==> src/rtl/logic_unit_pkg.sv <==
// Shared definitions for the sequential bit-slice logic unit:
// operation encodings and the controller state type.
package logic_unit_pkg;

    localparam logic [2:0] OP_AND  = 3'b000;
    localparam logic [2:0] OP_OR   = 3'b001;
    localparam logic [2:0] OP_XOR  = 3'b010;
    localparam logic [2:0] OP_NOR  = 3'b011;
    localparam logic [2:0] OP_NOTA = 3'b100;
    localparam logic [2:0] OP_ANDN = 3'b101;
    localparam logic [2:0] OP_XNOR = 3'b110;
    localparam logic [2:0] OP_PASS = 3'b111;

    typedef enum logic [1:0] {
        ST_IDLE = 2'd0,
        ST_RUN  = 2'd1,
        ST_DONE = 2'd2
    } state_t;

endpackage

==> src/rtl/logic_slice.sv <==
// Purely combinational SLICE-wide bitwise operator. The sequential top
// feeds it one slice of the latched operands per RUN cycle.
module logic_slice
    import logic_unit_pkg::*;
#(
    parameter int SLICE = 8
) (
    input  logic [SLICE-1:0] a,
    input  logic [SLICE-1:0] b,
    input  logic [2:0]       op,
    output logic [SLICE-1:0] y
);

    // Select the bitwise function; every encoding is defined, so no bit
    // depends on any other bit position.
    always_comb begin
        y = a;
        case (op)
            OP_AND:  y = a & b;
            OP_OR:   y = a | b;
            OP_XOR:  y = a ^ b;
            OP_NOR:  y = ~(a | b);
            OP_NOTA: y = ~a;
            OP_ANDN: y = a & ~b;
            OP_XNOR: y = ~(a ^ b);
            OP_PASS: y = a;
            default: y = a;
        endcase
    end

endmodule

==> src/rtl/logic_unit_seq.sv <==
// Sequential logic unit: processes WIDTH-bit operands SLICE bits per cycle,
// LSB slice first, then publishes the whole result on Rz.
// Optional feature: define LU_ZERO_FLAG_EN to add the registered 'zero' flag.
module logic_unit_seq
    import logic_unit_pkg::*;
#(
    parameter int WIDTH = 32,
    parameter int SLICE = 8
) (
    input  logic             clk,
    input  logic             clr,
    input  logic             start,
    input  logic [2:0]       op,
    input  logic [WIDTH-1:0] Ra,
    input  logic [WIDTH-1:0] Rb,
    output logic [WIDTH-1:0] Rz,
    output logic             busy,
    output logic             done
`ifdef LU_ZERO_FLAG_EN
    ,
    output logic             zero
`endif
);

    localparam int N  = WIDTH / SLICE;
    localparam int CW = (N > 1) ? $clog2(N) : 1;
    localparam int IW = (WIDTH > 1) ? $clog2(WIDTH) : 1;
    localparam logic [CW-1:0] LAST_SLICE = CW'(N - 1);

    state_t           state_q, state_d;
    logic [CW-1:0]    sliceCnt_q, sliceCnt_d;
    logic [WIDTH-1:0] opA_q, opA_d;
    logic [WIDTH-1:0] opB_q, opB_d;
    logic [2:0]       opSel_q, opSel_d;
    logic [WIDTH-1:0] accum_q, accum_d;
    logic [WIDTH-1:0] rz_q, rz_d;
`ifdef LU_ZERO_FLAG_EN
    logic             zero_q, zero_d;
`endif

    logic [IW-1:0]    bitBase;
    logic [SLICE-1:0] sliceY;

    // Bit offset of the slice being worked on this cycle.
    assign bitBase = IW'(int'(sliceCnt_q) * SLICE);

    logic_slice #(
        .SLICE (SLICE)
    ) u_slice (
        .a  (opA_q[bitBase +: SLICE]),
        .b  (opB_q[bitBase +: SLICE]),
        .op (opSel_q),
        .y  (sliceY)
    );

    // Controller next-state: accept requests in IDLE/DONE, step through the
    // slices in RUN and hand the assembled word to Rz on the final slice.
    always_comb begin
        state_d    = state_q;
        sliceCnt_d = sliceCnt_q;
        opA_d      = opA_q;
        opB_d      = opB_q;
        opSel_d    = opSel_q;
        accum_d    = accum_q;
        rz_d       = rz_q;
`ifdef LU_ZERO_FLAG_EN
        zero_d     = zero_q;
`endif
        case (state_q)
            ST_IDLE, ST_DONE: begin
                if (start) begin
                    opA_d      = Ra;
                    opB_d      = Rb;
                    opSel_d    = op;
                    sliceCnt_d = '0;
                    state_d    = ST_RUN;
                end else begin
                    state_d    = ST_IDLE;
                end
            end
            ST_RUN: begin
                accum_d[bitBase +: SLICE] = sliceY;
                if (sliceCnt_q == LAST_SLICE) begin
                    rz_d    = accum_d;
`ifdef LU_ZERO_FLAG_EN
                    zero_d  = (accum_d == '0);
`endif
                    state_d = ST_DONE;
                end else begin
                    sliceCnt_d = sliceCnt_q + CW'(1);
                end
            end
            default: begin
                state_d = ST_IDLE;
            end
        endcase
    end

    // State and datapath registers; clr low aborts everything immediately.
    always_ff @(posedge clk or negedge clr) begin
        if (!clr) begin
            state_q    <= ST_IDLE;
            sliceCnt_q <= '0;
            opA_q      <= '0;
            opB_q      <= '0;
            opSel_q    <= '0;
            accum_q    <= '0;
            rz_q       <= '0;
        end else begin
            state_q    <= state_d;
            sliceCnt_q <= sliceCnt_d;
            opA_q      <= opA_d;
            opB_q      <= opB_d;
            opSel_q    <= opSel_d;
            accum_q    <= accum_d;
            rz_q       <= rz_d;
        end
    end

`ifdef LU_ZERO_FLAG_EN
    // Zero flag tracks Rz and is loaded on the same edge.
    always_ff @(posedge clk or negedge clr) begin
        if (!clr) begin
            zero_q <= 1'b1;
        end else begin
            zero_q <= zero_d;
        end
    end

    assign zero = zero_q;
`endif

    assign Rz   = rz_q;
    assign busy = (state_q == ST_RUN);
    assign done = (state_q == ST_DONE);

endmodule

==> config.mk <==
export PLATFORM = asap7
export DESIGN_NAME = logic_unit_seq
export DESIGN_NICKNAME = d
export VERILOG_FILES = /design/src/rtl/logic_unit_pkg.sv /design/src/rtl/logic_slice.sv /design/src/rtl/logic_unit_seq.sv
export SDC_FILE = /design/constraint.sdc
export NUM_CORES = 1
export LEC_CHECK = 0
export CAP_MARGIN = 10
export CORE_ASPECT_RATIO = 1.4
export CORE_MARGIN = 3
export CORE_UTILIZATION = 40
export CORNER = WC
export DETAILED_ROUTE_END_ITERATION = 8
export DONT_BUFFER_PORTS = 1
export REMOVE_ABC_BUFFERS = 1
export SLEW_MARGIN = 5
export SYNTH_ARGS = -nofsm -noshare
export SYNTH_HDL_FRONTEND = slang
export SYNTH_SLANG_ARGS = --single-unit
export TNS_END_PERCENT = 10
==> constraint.sdc <==
# times in ps, capacitances in fF
create_clock -name clk -period 460 [get_ports clk]
set_input_delay 138 -clock clk [delete_from_list [all_inputs] [get_ports clk]]
set_output_delay 138 -clock clk [all_outputs]
set_load 2 [all_outputs]
; ---- Word-level counts from Yosys, hierarchy flattened
; Cells that the tools add are included.
[classes]
add_sub_neg = 2
multipliers = 0
n_div = 0
order_cmp = 0
n_eq_ne = 13
shift = 4
muxes = 8
bitwise_logic = 8
reduce_logical = 7
[ops]
columns = operator, count
row1 = $pmux 8 s8, 1
row2 = $shiftx 32x6->8, 2
row3 = $bwmux 32, 1
row4 = $not 8->8, 4
row5 = $shift 8x7->32 const A, 1
row6 = $shiftx 8x7->32, 1
row7 = $and 8x8->8, 2
row8 = $eq 3x3->1 const B, 4
row9 = $or 8x8->8, 1
row10 = $pmux 2 s2, 2
row11 = $xor 8x8->8, 1
row12 = $neg 5->7, 1
row13 = $eq 3x2->1 const B, 2
row14 = $mux 2, 3
row15 = $eq 2x2->1 const B, 2
row16 = $ne 2x2->1 const B, 2
row17 = $reduce_and 2->1, 2
row18 = $eq 3x1->1 const B, 1
row19 = $logic_not 3->1, 1
row20 = $reduce_and 3->1, 1
row21 = $add 2x1->2 const B, 1
row22 = $eq 2x1->1 const B, 1
row23 = $logic_not 2->1, 1
row24 = $ne 2x1->1 const B, 1
row25 = 3 further kinds, 3
[totals]
register_bits = 135
latch_bits = 0
ram_bits = 0
rom_bits = 0
inputBits = 70
out_inout_bits = 34
elab_cells = 49
mem_count = 0

; ---- Logic depth before layout (Yosys ltp)
; Gate-level depths: netlist (run 1).
[logic_depth]
depth_word = 6
ltp_mapped = 9

; ---- By module
; Synthesis (run 1) repeated with hierarchy kept, for this count alone.
[unflattened]
hier_cells = 724
area_unflattened_um2 = 100.762
[modules_own_cells]
columns = module, n_inst, cells_each, area_each_um2, seq_area_each_um2
row1 = logic_unit_seq, 1, 620, 89.580, 48.143
row2 = logic_slice, 1, 104, 11.183, 0.000

; ---- Least setup slack after synthesis (run 1)
; Ideal clock, no wire load.
[synth_timing]
kind = register -> register
startpoint = reg sliceCnt_q[1]
endpoint = reg accum_q[11]
setup_time_ps = 35.0
t_arrival_ps = 448.9
setup_slack_ps = -23.9
path_stages_with_launch = 9
n_path_buf = 2
cell_sequence = DFFASRHQNx1 > INVx2 > BUFx2 > AO211x2 > AO32x1 > OA31x2 > OA211x2 > BUFx3 > OA31x2
[synth_via]
elab_chain_cells = 6
elab_cells_between_ends = 15
[synth_rtl]
columns = element, line
row1 = start: declaration, logic_unit_seq.sv:31  ; logic [CW-1:0] sliceCnt_q, sliceCnt_d;
row2 = start signal: assignment, logic_unit_seq.sv:111  ; sliceCnt_q <= sliceCnt_d;
row3 = $shiftx 32x6->8 (on tied branches), "logic_unit_seq.sv:50, logic_unit_seq.sv:51"
row4 = $xor 8x8->8 (tied with other cells), "logic_slice.sv:21, logic_slice.sv:25"
row5 = $not 8->8 (tied with other cells), logic_slice.sv:25  ; OP_XNOR: y = ~(a ^ b);
row6 = $pmux 8 s8, logic_slice.sv:18  ; case (op)
row7 = $shiftx 8x7->32, logic_unit_seq.sv:82  ; accum_d[bitBase +: SLICE] = sliceY;
row8 = $bwmux 32 (*), logic_unit_seq.sv:82
row9 = end signal: assignment, logic_unit_seq.sv:115  ; accum_q <= accum_d;
row10 = end: declaration, logic_unit_seq.sv:35  ; logic [WIDTH-1:0] accum_q, accum_d;
; Mark *: on every way between the ends. The rest lies on a longest branch, timed or not.
; A chain may end at the register's enable or synchronous reset.

; ---- Worst setup path in the final report (run 1)
[layout_timing]
startpoint = reg sliceCnt_q[0]
endpoint = reg accum_q[18]
; The elaborated chain is that of the path after synthesis.

==> flow_metrics.env, run 1 <==
export IMPL_syn_area_um2=105
export IMPL_critPathLaunch="sliceCnt_q[0]"
export IMPL_status="finished with violations"
export IMPL_cp_cell_sequence="BUFx6f -> INVx6 -> BUFx6f -> AO211x2 -> AO32x1 -> OA31x2 -> OA211x2 -> OA31x2"
export IMPL_min_period_ps=491
export IMPL_fin_nets=863
export IMPL_insertion_delay_ps=124
export IMPL_synth_comb_area_leader="compound AO/OA/AOI/OAI gates"
export IMPL_grt_first_pass_wirelength_um=3270
export IMPL_ys_warn_count=1
export IMPL_coreArea_um2=258
export IMPL_setup_viol_count_final=32
export IMPL_drtIter0Drc=183
export IMPL_path_delay_family="compound AO/OA/AOI/OAI gates"
export IMPL_initial_core_util=0.408
export IMPL_worst_setup_path_type="reg -> reg"
export IMPL_fin_crit_sh=1.07
export IMPL_gp_congestion=0.543
export IMPL_drcViolationCount=0
export IMPL_synth_xor_area_frac=0.0122
export IMPL_grtUsageTotal=0.0519
export IMPL_dieWidth_um=19.7
export IMPL_portBuffers=0
export IMPL_clk_pin_slew_ps=22
export IMPL_r2r_cells=8
export IMPL_drv_slew=0
export IMPL_synthAdderAreaFrac=0
export IMPL_place_inst=907
export IMPL_overflow=0
export IMPL_vdd_drop_max_mv=3.30
export IMPL_hold_viol=0
export IMPL_cts_buffer_depth=2
export IMPL_yosysUniqueCellTypes=27
export IMPL_cts_tree="done"
export IMPL_power_leakage_nw=1050
export IMPL_path_buf_inv=3
export IMPL_rr_endpoint="accum_q[18]"
export IMPL_synth_area_per_cell_um2=0.162
export IMPL_hold_class="in -> async"
export IMPL_dr_wl_m3_um=996
export IMPL_first_pass_iters=4
export IMPL_drtAntennaViolNets=0
export IMPL_max_cap_viol_count=0
export IMPL_grt_setup_unrepaired="yes"
export IMPL_crit_slowest_cell="DFFASRHQNx1"
export IMPL_viasPerCell=6.52
export IMPL_die_h_um=25.2
export IMPL_synth_seq_area_share=0.457
export IMPL_cts_buffers_inserted=17
export IMPL_p_total_w=0.00182
export IMPL_top_layer_used="M5"
export IMPL_max_slew_margin_rel=0.469
export IMPL_skew_ps=7.30
export IMPL_root_buffer="BUFx4"
export IMPL_m4_length_um=286
export IMPL_rows=70
export IMPL_fmax_mhz=2040
export IMPL_cts_htree_levels=4
export IMPL_fin_cells=946
export IMPL_cp_end_kind="register"
export IMPL_synth_compound_area_frac=0.289
export IMPL_rrSetupSlack_ps=-31
export IMPL_ys_seq_elements=127
export IMPL_crit_fanout=10
export IMPL_crit_cells=8
export IMPL_setup_slack_ps=-30.7
export IMPL_num_fill_cells=1274
export IMPL_hpwlAfterDp_um=1630
export IMPL_num_vias=6168
export IMPL_wirelength_um=2120
export IMPL_cp_arrival_ps=581
export IMPL_r2r_start="sliceCnt_q[0]"
export IMPL_cp_endpoint="accum_q[18]"
export IMPL_grt_pass1_vias=5901
export IMPL_dieArea_um2=497
export IMPL_final_cell_mix="127 x DFFASRHQNx1, 127 x TIEHIx1, 84 x AO21x1"
export IMPL_violations="setup timing"
export IMPL_crit_path_start_kind="register"
export IMPL_cp_slowest_stage_delay_ps=100
export IMPL_m2_length_um=714
export IMPL_syn2layout_area_growth_pct=16.2
export IMPL_io_pins=104
export IMPL_drive_gt1_frac=0.304
export IMPL_crit_required_ps=550
export IMPL_avgRoutedWirePerCell_um=2.24
export IMPL_synthSimpleGateAreaFrac=0.177
export IMPL_pre_cts_ws_ps=-40.0
export IMPL_n_antenna_cell=0
export IMPL_worst_pin_slew_ps=170
export IMPL_syn_inst=649
export IMPL_clock_sinks=127
export IMPL_p_per_area_nw_per_um2=14900
export IMPL_grt_max_degree=128
-- flip-flops by register name (all words and copies together) (netlist names) --
register    count
Rz             32
opA_q          32
opB_q          32
accum_q        24
opSel_q         3
sliceCnt_q      2
state_q         2
-- cell usage after synthesis (all sizes together) --
library cell  count  share of area
AO21             84          0.070
AO211            32          0.071
AOI21             9          0.010
AO32              8         0.0089
INV              37          0.016
OA21             24          0.023
OAI21             1         0.0011
DFFASRHQN       127           0.46
AND2             35          0.029
BUF              56          0.048
OR2               5         0.0042
NAND2            72          0.060
AOI211            8          0.013
XNOR2             8          0.012
OA211             8         0.0089
OR3               2         0.0017
NAND3             8          0.012
OA31             40          0.083
NOR2             68          0.056
AND3             16          0.013
TIEHI             1        0.00042
-- per-layer routing --
metal,GRT usage,vias to the layer above
M1,-,2369
M2,0.0976,3432
M3,0.0983,289
M4,0.0367,78
M5,0.0236,0
M6,0,0
M7,0,-
-- through the flow --
step / instance area (um2) / utilization / hold slack [ps] / TNS, ps
CTS: 121 / 0.468 / 13.3 / -884
finish: 122 / 0.474 / 13.2 / -814
floorplan: 106 / - / 104 / -21020
detailed placement: 115 / 0.443 / 107 / -1030
global placement: 115 / 0.443 / 107 / -752
global route: 122 / 0.474 / 4.19 / -1280
-- cell type report --
cell class | count | area (um2) | share of cell area
Timing Repair Buffer | 55 | 6.66 | 0.0544
Tie cell | 127 | 5.55 | 0.0454
Clock buffer | 26 | 4.96 | 0.0405
Multi-Input combinational cell | 428 | 50.8 | 0.415
Sequential cell | 127 | 48.1 | 0.393
Clock inverter | 6 | 0.496 | 0.00405
Inverter | 37 | 1.72 | 0.0141
Tap cell | 140 | 4.08 | 0.0333
-- kinds of logic (layout without fill, tap and decap cells) --
group	count (synthesis)	in the layout
and+or+nand+nor	206	206
buffers and inverters	93	124
xor gates and xnor gates	8	8
AOI/OAI and AO/OA	214	214
other	1	127
DFF	127	127
-- worst min-delay path by stage --
stage          cells past startpoint    endpoint        start
2_1_floorplan                      2       Rz[0]   accum_q[0]
3_3_place_gp                       2      Rz[15]  accum_q[15]
3_5_place_dp                       2      Rz[11]  accum_q[11]
4_1_cts                            1  opSel_q[1]        op[1]
5_1_grt                            1      Rz[18]          clr
6_report                           1      Rz[18]          clr
-- report_power, final --
group / internal [W] / switching [W] / leakage (nW) / total, W
clock network: 0.000177 / 0.000102 / 108 / 0.000279
logic: 0.000513 / 0.000485 / 624 / 0.000998
registers: 0.000453 / 0.0000901 / 314 / 0.000543
total: 0.00114 / 0.000677 / 1050 / 0.00182
-- timing repair --
| item | CTS | global route |
|---|---|---|
| setup buffers | 2 | 2 |
| pin swaps | 18 | 16 |
| cloned | 0 | 0 |
| setup endpoints to repair | 32 | 32 |
| endpoints found under the hold margin | 127 | 0 |
| hold buffers | 1 | 0 |
Note: power is estimated with default switching activity, not from simulation.
==> run 2: changes to the inputs <==
- CORE_MARGIN: 3 -> 1.2
==> run 2 against run 1 <==
Compared with the run above:
- the run still ends with setup timing unresolved
- register-to-register slack improved by 2 ps
- cell count up 1.2%
- worst setup slack better by 1.6 ps
- count of clock-buffer cells in the layout did not move
- non-clock buffer count up 11
- critical path type unchanged
- critical endpoint is now accum_q[2]
- largest cell class unchanged
==> flow_metrics.env, run 2 (synthesis gave the netlist of run 1 again) <==
export IMPL_status="finished with violations"
export IMPL_violations="setup timing"
export IMPL_clk_pin_slew_ps=22
export IMPL_n_antenna_cell=0
export IMPL_wirelength_um=1940
export IMPL_hpwlAfterDp_um=1420
export IMPL_dr_wl_m3_um=996
export IMPL_grt_pass1_vias=6010
export IMPL_grtUsageTotal=0.0680
export IMPL_p_sw_frac=0.371
export IMPL_drtAntennaViolNets=0
export IMPL_grt_max_degree=128
export IMPL_stdcell_area_um2=123
export IMPL_syn2layout_area_growth_pct=16.5
export IMPL_viasPerCell=6.48
export IMPL_portBuffers=0
export IMPL_root_buffer="BUFx4"
export IMPL_initial_core_util=0.408
export IMPL_cp_end_kind="register"
export IMPL_cts_buffers_inserted=17
export IMPL_skew_ps=7.60
export IMPL_fin_cells=957
export IMPL_m2_length_um=708
export IMPL_rows=70
export IMPL_insertion_delay_ps=124
export IMPL_worst_pin_slew_ps=153
export IMPL_setup_viol_count_final=32
export IMPL_die_h_um=21.6
export IMPL_max_cap_viol_count=0
export IMPL_p_sw_w=0.000676
export IMPL_dieWidth_um=16.1
export IMPL_cts_htree_levels=4
export IMPL_clock_sinks=127
export IMPL_cts_tree="done"
export IMPL_cts_buffer_depth=2
export IMPL_num_vias=6201
export IMPL_cp_cell_sequence="BUFx6f -> BUFx12f -> AND2x4 -> AO211x2 -> AO32x1 -> BUFx3 -> NAND3x1 -> OA211x2 -> OA31x2"
export IMPL_worst_setup_path_type="reg -> reg"
export IMPL_rrSetupSlack_ps=-29
export IMPL_crit_fanout=15
export IMPL_path_buf_inv=3
export IMPL_crit_slowest_cell="DFFASRHQNx1"
export IMPL_p_per_area_nw_per_um2=14800
export IMPL_cp_slowest_stage_delay_ps=92
export IMPL_coreArea_um2=258
export IMPL_num_fill_cells=1289
export IMPL_drtIter0Drc=116
export IMPL_hold_class="in -> reg"
export IMPL_setup_slack_ps=-29.1
export IMPL_path_delay_family="compound AO/OA/AOI/OAI gates"
export IMPL_p_comb_frac=0.553
export IMPL_crit_path_start_kind="register"
export IMPL_hold_viol=0
export IMPL_cp_arrival_ps=579
export IMPL_place_inst=916
export IMPL_io_pins=104
export IMPL_gp_congestion=0.539
export IMPL_seq_power_share=0.299
export IMPL_intPower_w=0.00114
export IMPL_power_leakage_nw=1040
export IMPL_max_slew_margin_rel=0.522
export IMPL_drcViolationCount=0
export IMPL_first_pass_iters=3
export IMPL_fin_crit_sh=1.06
export IMPL_drive_gt1_frac=0.311
export IMPL_top_layer_used="M5"
export IMPL_place_area_um2=115
export IMPL_avgRoutedWirePerCell_um=2.03
export IMPL_grt_first_pass_wirelength_um=3030
export IMPL_overflow=0
export IMPL_fmax_mhz=2040
export IMPL_grt_setup_unrepaired="yes"
export IMPL_dieArea_um2=348
export IMPL_crit_required_ps=550
export IMPL_min_period_ps=489
export IMPL_fin_nets=874
export IMPL_m4_length_um=168
export IMPL_vdd_drop_max_mv=3.48
export IMPL_final_cell_mix="127 x DFFASRHQNx1, 127 x TIEHIx1, 84 x AO21x1"
export IMPL_drv_slew=0
export IMPL_power_frac_clock=0.149
## run 2: final timing paths
path                               startpoint    endpoint  cells past startpoint
worst max-delay path            sliceCnt_q[0]  accum_q[2]                      9
worst min-delay path                   Rb[17]   opB_q[17]                      1
worst max register to register  sliceCnt_q[0]  accum_q[2]                      9
worst min register to register    accum_q[15]      Rz[15]                      2
max in group asynchronous                 clr   opB_q[23]                      3
min in group asynchronous                 clr    opB_q[1]                      2
## run 2: power by group through the flow
stage | clock, W | combinational (W) | sequential, W
2_1_floorplan | 0 | 0.000791 | 0.000564
3_3_place_gp | 0 | 0.000949 | 0.000548
5_1_grt | 0.000285 | 0.00106 | 0.000552
4_1_cts | 0.000276 | 0.000989 | 0.000544
3_5_place_dp | 0 | 0.000971 | 0.000549
6_report | 0.000270 | 0.00101 | 0.000543
## run 2: worst register-to-register path, stage by stage, from the launching register on
cell         delay (ps)
DFFASRHQNx1          92
BUFx6f               44
BUFx12f              35
AND2x4               33
AO211x2              42
AO32x1               54
BUFx3                31
NAND3x1              18
OA211x2              57
OA31x2               50
## run 2: stage by stage
| step | setup slack [ps] | total power, W | hold slack [ps] | util | setup TNS, ps |
|---|---|---|---|---|---|
| 2_1_floorplan | -177 | 0.00135 | 104 | - | -21020 |
| 3_3_place_gp | -31.9 | 0.00150 | 106 | 0.445 | -937 |
| 3_5_place_dp | -42.9 | 0.00152 | 106 | 0.445 | -1259 |
| 4_1_cts | -28.0 | 0.00181 | 13.0 | 0.468 | -678 |
| 5_1_grt | -39.3 | 0.00190 | 6.95 | 0.475 | -1102 |
| 6_report | -29.1 | 0.00182 | 18.1 | 0.475 | -739 |
## run 2: layer usage
layer / GRT usage / vias up
M1: - / 2391
M6: 0 / 0
M7: 0 / -
M5: 0.0229 / 0
M4: 0.0297 / 61
M3: 0.142 / 278
M2: 0.138 / 3471
## run 2: what timing repair did
item	in CTS	in global routing
setup endpoints to repair	32	32
hold buffers	1	1
endpoints found under the hold margin	127	1
pin swaps	5	16
cloned	0	2
setup buffers	1	2
## run 2: cell type report
| type | count | area [um2] | area share |
|---|---|---|---|
| clock buffers | 26 | 4.75 | 0.0387 |
| clock inverters | 6 | 0.525 | 0.00428 |
| inverters | 37 | 1.72 | 0.0140 |
| multi-input cells | 428 | 50.8 | 0.414 |
| flip-flops and latches | 127 | 48.1 | 0.392 |
| well taps | 140 | 4.08 | 0.0333 |
| tie cells | 127 | 5.55 | 0.0453 |
| repair buffers | 66 | 7.13 | 0.0581 |
==> run 3: changes to the inputs <==
- TNS_END_PERCENT: 10 -> 1
==> run 3 against run 2 <==
Compared with the run above:
- the run still ends with setup timing unresolved
- first-iteration DRC count unchanged
- critical path type unchanged
- sequential share of layout area did not move
- fmax hardly changed
- final area stayed put
- clock skew hardly changed
- utilization unchanged
- via count down 0.13%
- cell count is the same
- critical path depth did not move
- combinational power is essentially flat
- non-clock buffer count did not move
- power barely moved
==> flow_metrics.env, run 3 (synthesis gave the netlist of run 1 again) <==
export IMPL_clk_pin_slew_ps=22
export IMPL_vdd_drop_max_mv=3.48
export IMPL_drtIter0Drc=116
export IMPL_place_area_um2=115
export IMPL_min_period_ps=489
export IMPL_grt_first_pass_wirelength_um=3030
export IMPL_place_inst=916
export IMPL_num_vias=6193
export IMPL_cts_buffer_depth=2
export IMPL_viasPerCell=6.47
export IMPL_syn2layout_area_growth_pct=16.5
export IMPL_p_per_area_nw_per_um2=14800
export IMPL_hold_class="in -> reg"
export IMPL_root_buffer="BUFx4"
export IMPL_m2_length_um=709
export IMPL_skew_ps=7.60
export IMPL_portBuffers=0
export IMPL_num_fill_cells=1289
export IMPL_stdcell_area_um2=123
export IMPL_worst_setup_path_type="reg -> reg"
export IMPL_wirelength_um=1940
export IMPL_setup_slack_ps=-29.2
export IMPL_rows=70
export IMPL_die_h_um=21.6
export IMPL_grt_max_degree=128
export IMPL_crit_required_ps=550
export IMPL_drtAntennaViolNets=0
export IMPL_first_pass_iters=3
export IMPL_grt_setup_unrepaired="yes"
export IMPL_max_slew_margin_rel=0.522
export IMPL_fin_crit_sh=1.06
export IMPL_m4_length_um=167
export IMPL_hold_viol=0
export IMPL_worst_pin_slew_ps=153
export IMPL_io_pins=104
export IMPL_fin_cells=957
export IMPL_cp_cell_sequence="BUFx6f -> BUFx12f -> AND2x4 -> AO211x2 -> AO32x1 -> BUFx3 -> NAND3x1 -> OA211x2 -> OA31x2"
export IMPL_hpwlAfterDp_um=1420
export IMPL_status="finished with violations"
export IMPL_drive_gt1_frac=0.311
export IMPL_cp_arrival_ps=579
export IMPL_multi_input_area_um2=50.8
export IMPL_avgRoutedWirePerCell_um=2.03
export IMPL_coreArea_um2=258
export IMPL_initial_core_util=0.408
export IMPL_crit_slowest_cell="DFFASRHQNx1"
export IMPL_cts_buffers_inserted=17
export IMPL_cp_end_kind="register"
export IMPL_dieArea_um2=348
export IMPL_crit_fanout=15
export IMPL_regArea_um2=48.1
export IMPL_final_cell_mix="127 x DFFASRHQNx1, 127 x TIEHIx1, 84 x AO21x1"
export IMPL_dieWidth_um=16.1
export IMPL_fmax_mhz=2040
export IMPL_power_leakage_nw=1040
export IMPL_crit_path_start_kind="register"
export IMPL_drv_slew=0
export IMPL_dr_wl_m3_um=996
export IMPL_cp_slowest_stage_delay_ps=92
export IMPL_cts_htree_levels=4
export IMPL_grt_pass1_vias=6004
export IMPL_gp_congestion=0.539
export IMPL_n_antenna_cell=0
export IMPL_max_cap_viol_count=0
export IMPL_cts_tree="done"
export IMPL_violations="setup timing"
export IMPL_fin_nets=874
export IMPL_grtUsageTotal=0.0680
export IMPL_drcViolationCount=0
export IMPL_insertion_delay_ps=124
export IMPL_clock_sinks=127
export IMPL_overflow=0
export IMPL_setup_viol_count_final=32
[run 3: path summary, 6_finish.rpt]
kind,from,endpoint,slack [ps],cells after the start
worst max-delay path,sliceCnt_q[0],accum_q[2],-29,9
worst min-delay path,Rb[17],opB_q[17],18,1
worst max register to register,sliceCnt_q[0],accum_q[2],-29,9
worst min register to register,accum_q[15],Rz[15],100,2
max in group asynchronous,clr,opB_q[23],321,3
min in group asynchronous,clr,opB_q[1],35,2
[run 3: power breakdown]
group	internal [W]	switching (W)	total, W	leakage, nW
Sequential	0.000453	0.0000902	0.000543	314
Clock	0.000170	0.000101	0.000270	104
Combinational	0.000520	0.000485	0.00101	625
[run 3: layout make-up]
| cell class | instances | area share |
|---|---|---|
| Inverter | 37 | 0.0140 |
| Multi-Input combinational cell | 428 | 0.414 |
| Sequential cell | 127 | 0.392 |
| Clock inverter | 6 | 0.00428 |
| Clock buffer | 26 | 0.0387 |
| Tap cell | 140 | 0.0333 |
| Tie cell | 127 | 0.0453 |
| Timing Repair Buffer | 66 | 0.0581 |
[run 3: metrics by stage]
stage | setup WS (ps) | setup TNS, ps | utilization | hold WS [ps] | power (W)
finish | -29.2 | -737 | 0.475 | 18.1 | 0.00182
global route | -39.3 | -1099 | 0.475 | 6.95 | 0.00190
CTS | -28.0 | -678 | 0.468 | 13.0 | 0.00181
detailed placement | -42.9 | -1259 | 0.445 | 106 | 0.00152
global placement | -31.9 | -937 | 0.445 | 106 | 0.00150
floorplan | -177 | -21020 | - | 104 | 0.00135
[run 3: timing repair]
action | in CTS | in global routing
hold buffers | 1 | 1
cloned | 0 | 2
pin swaps | 5 | 17
endpoints found under the setup margin | 32 | 32
endpoints found under the hold margin | 127 | 1
setup buffers | 1 | 2
[run 3: critical path, delay by kind of cell, from the launching register on]
kind            cells  cell delay, ps
compound gates      4             202
buf+inv             3             108
flops               1              92
simple gates        2              48
[run 3: routing by layer]
metal | part of all wire | up-vias | GRT usage
M7 | 0 | - | 0
M6 | 0 | 0 | 0
M5 | 0.034 | 0 | 0.0229
M4 | 0.086 | 61 | 0.0297
M3 | 0.51 | 276 | 0.142
M2 | 0.37 | 3465 | 0.138
M1 | - | 2391 | -
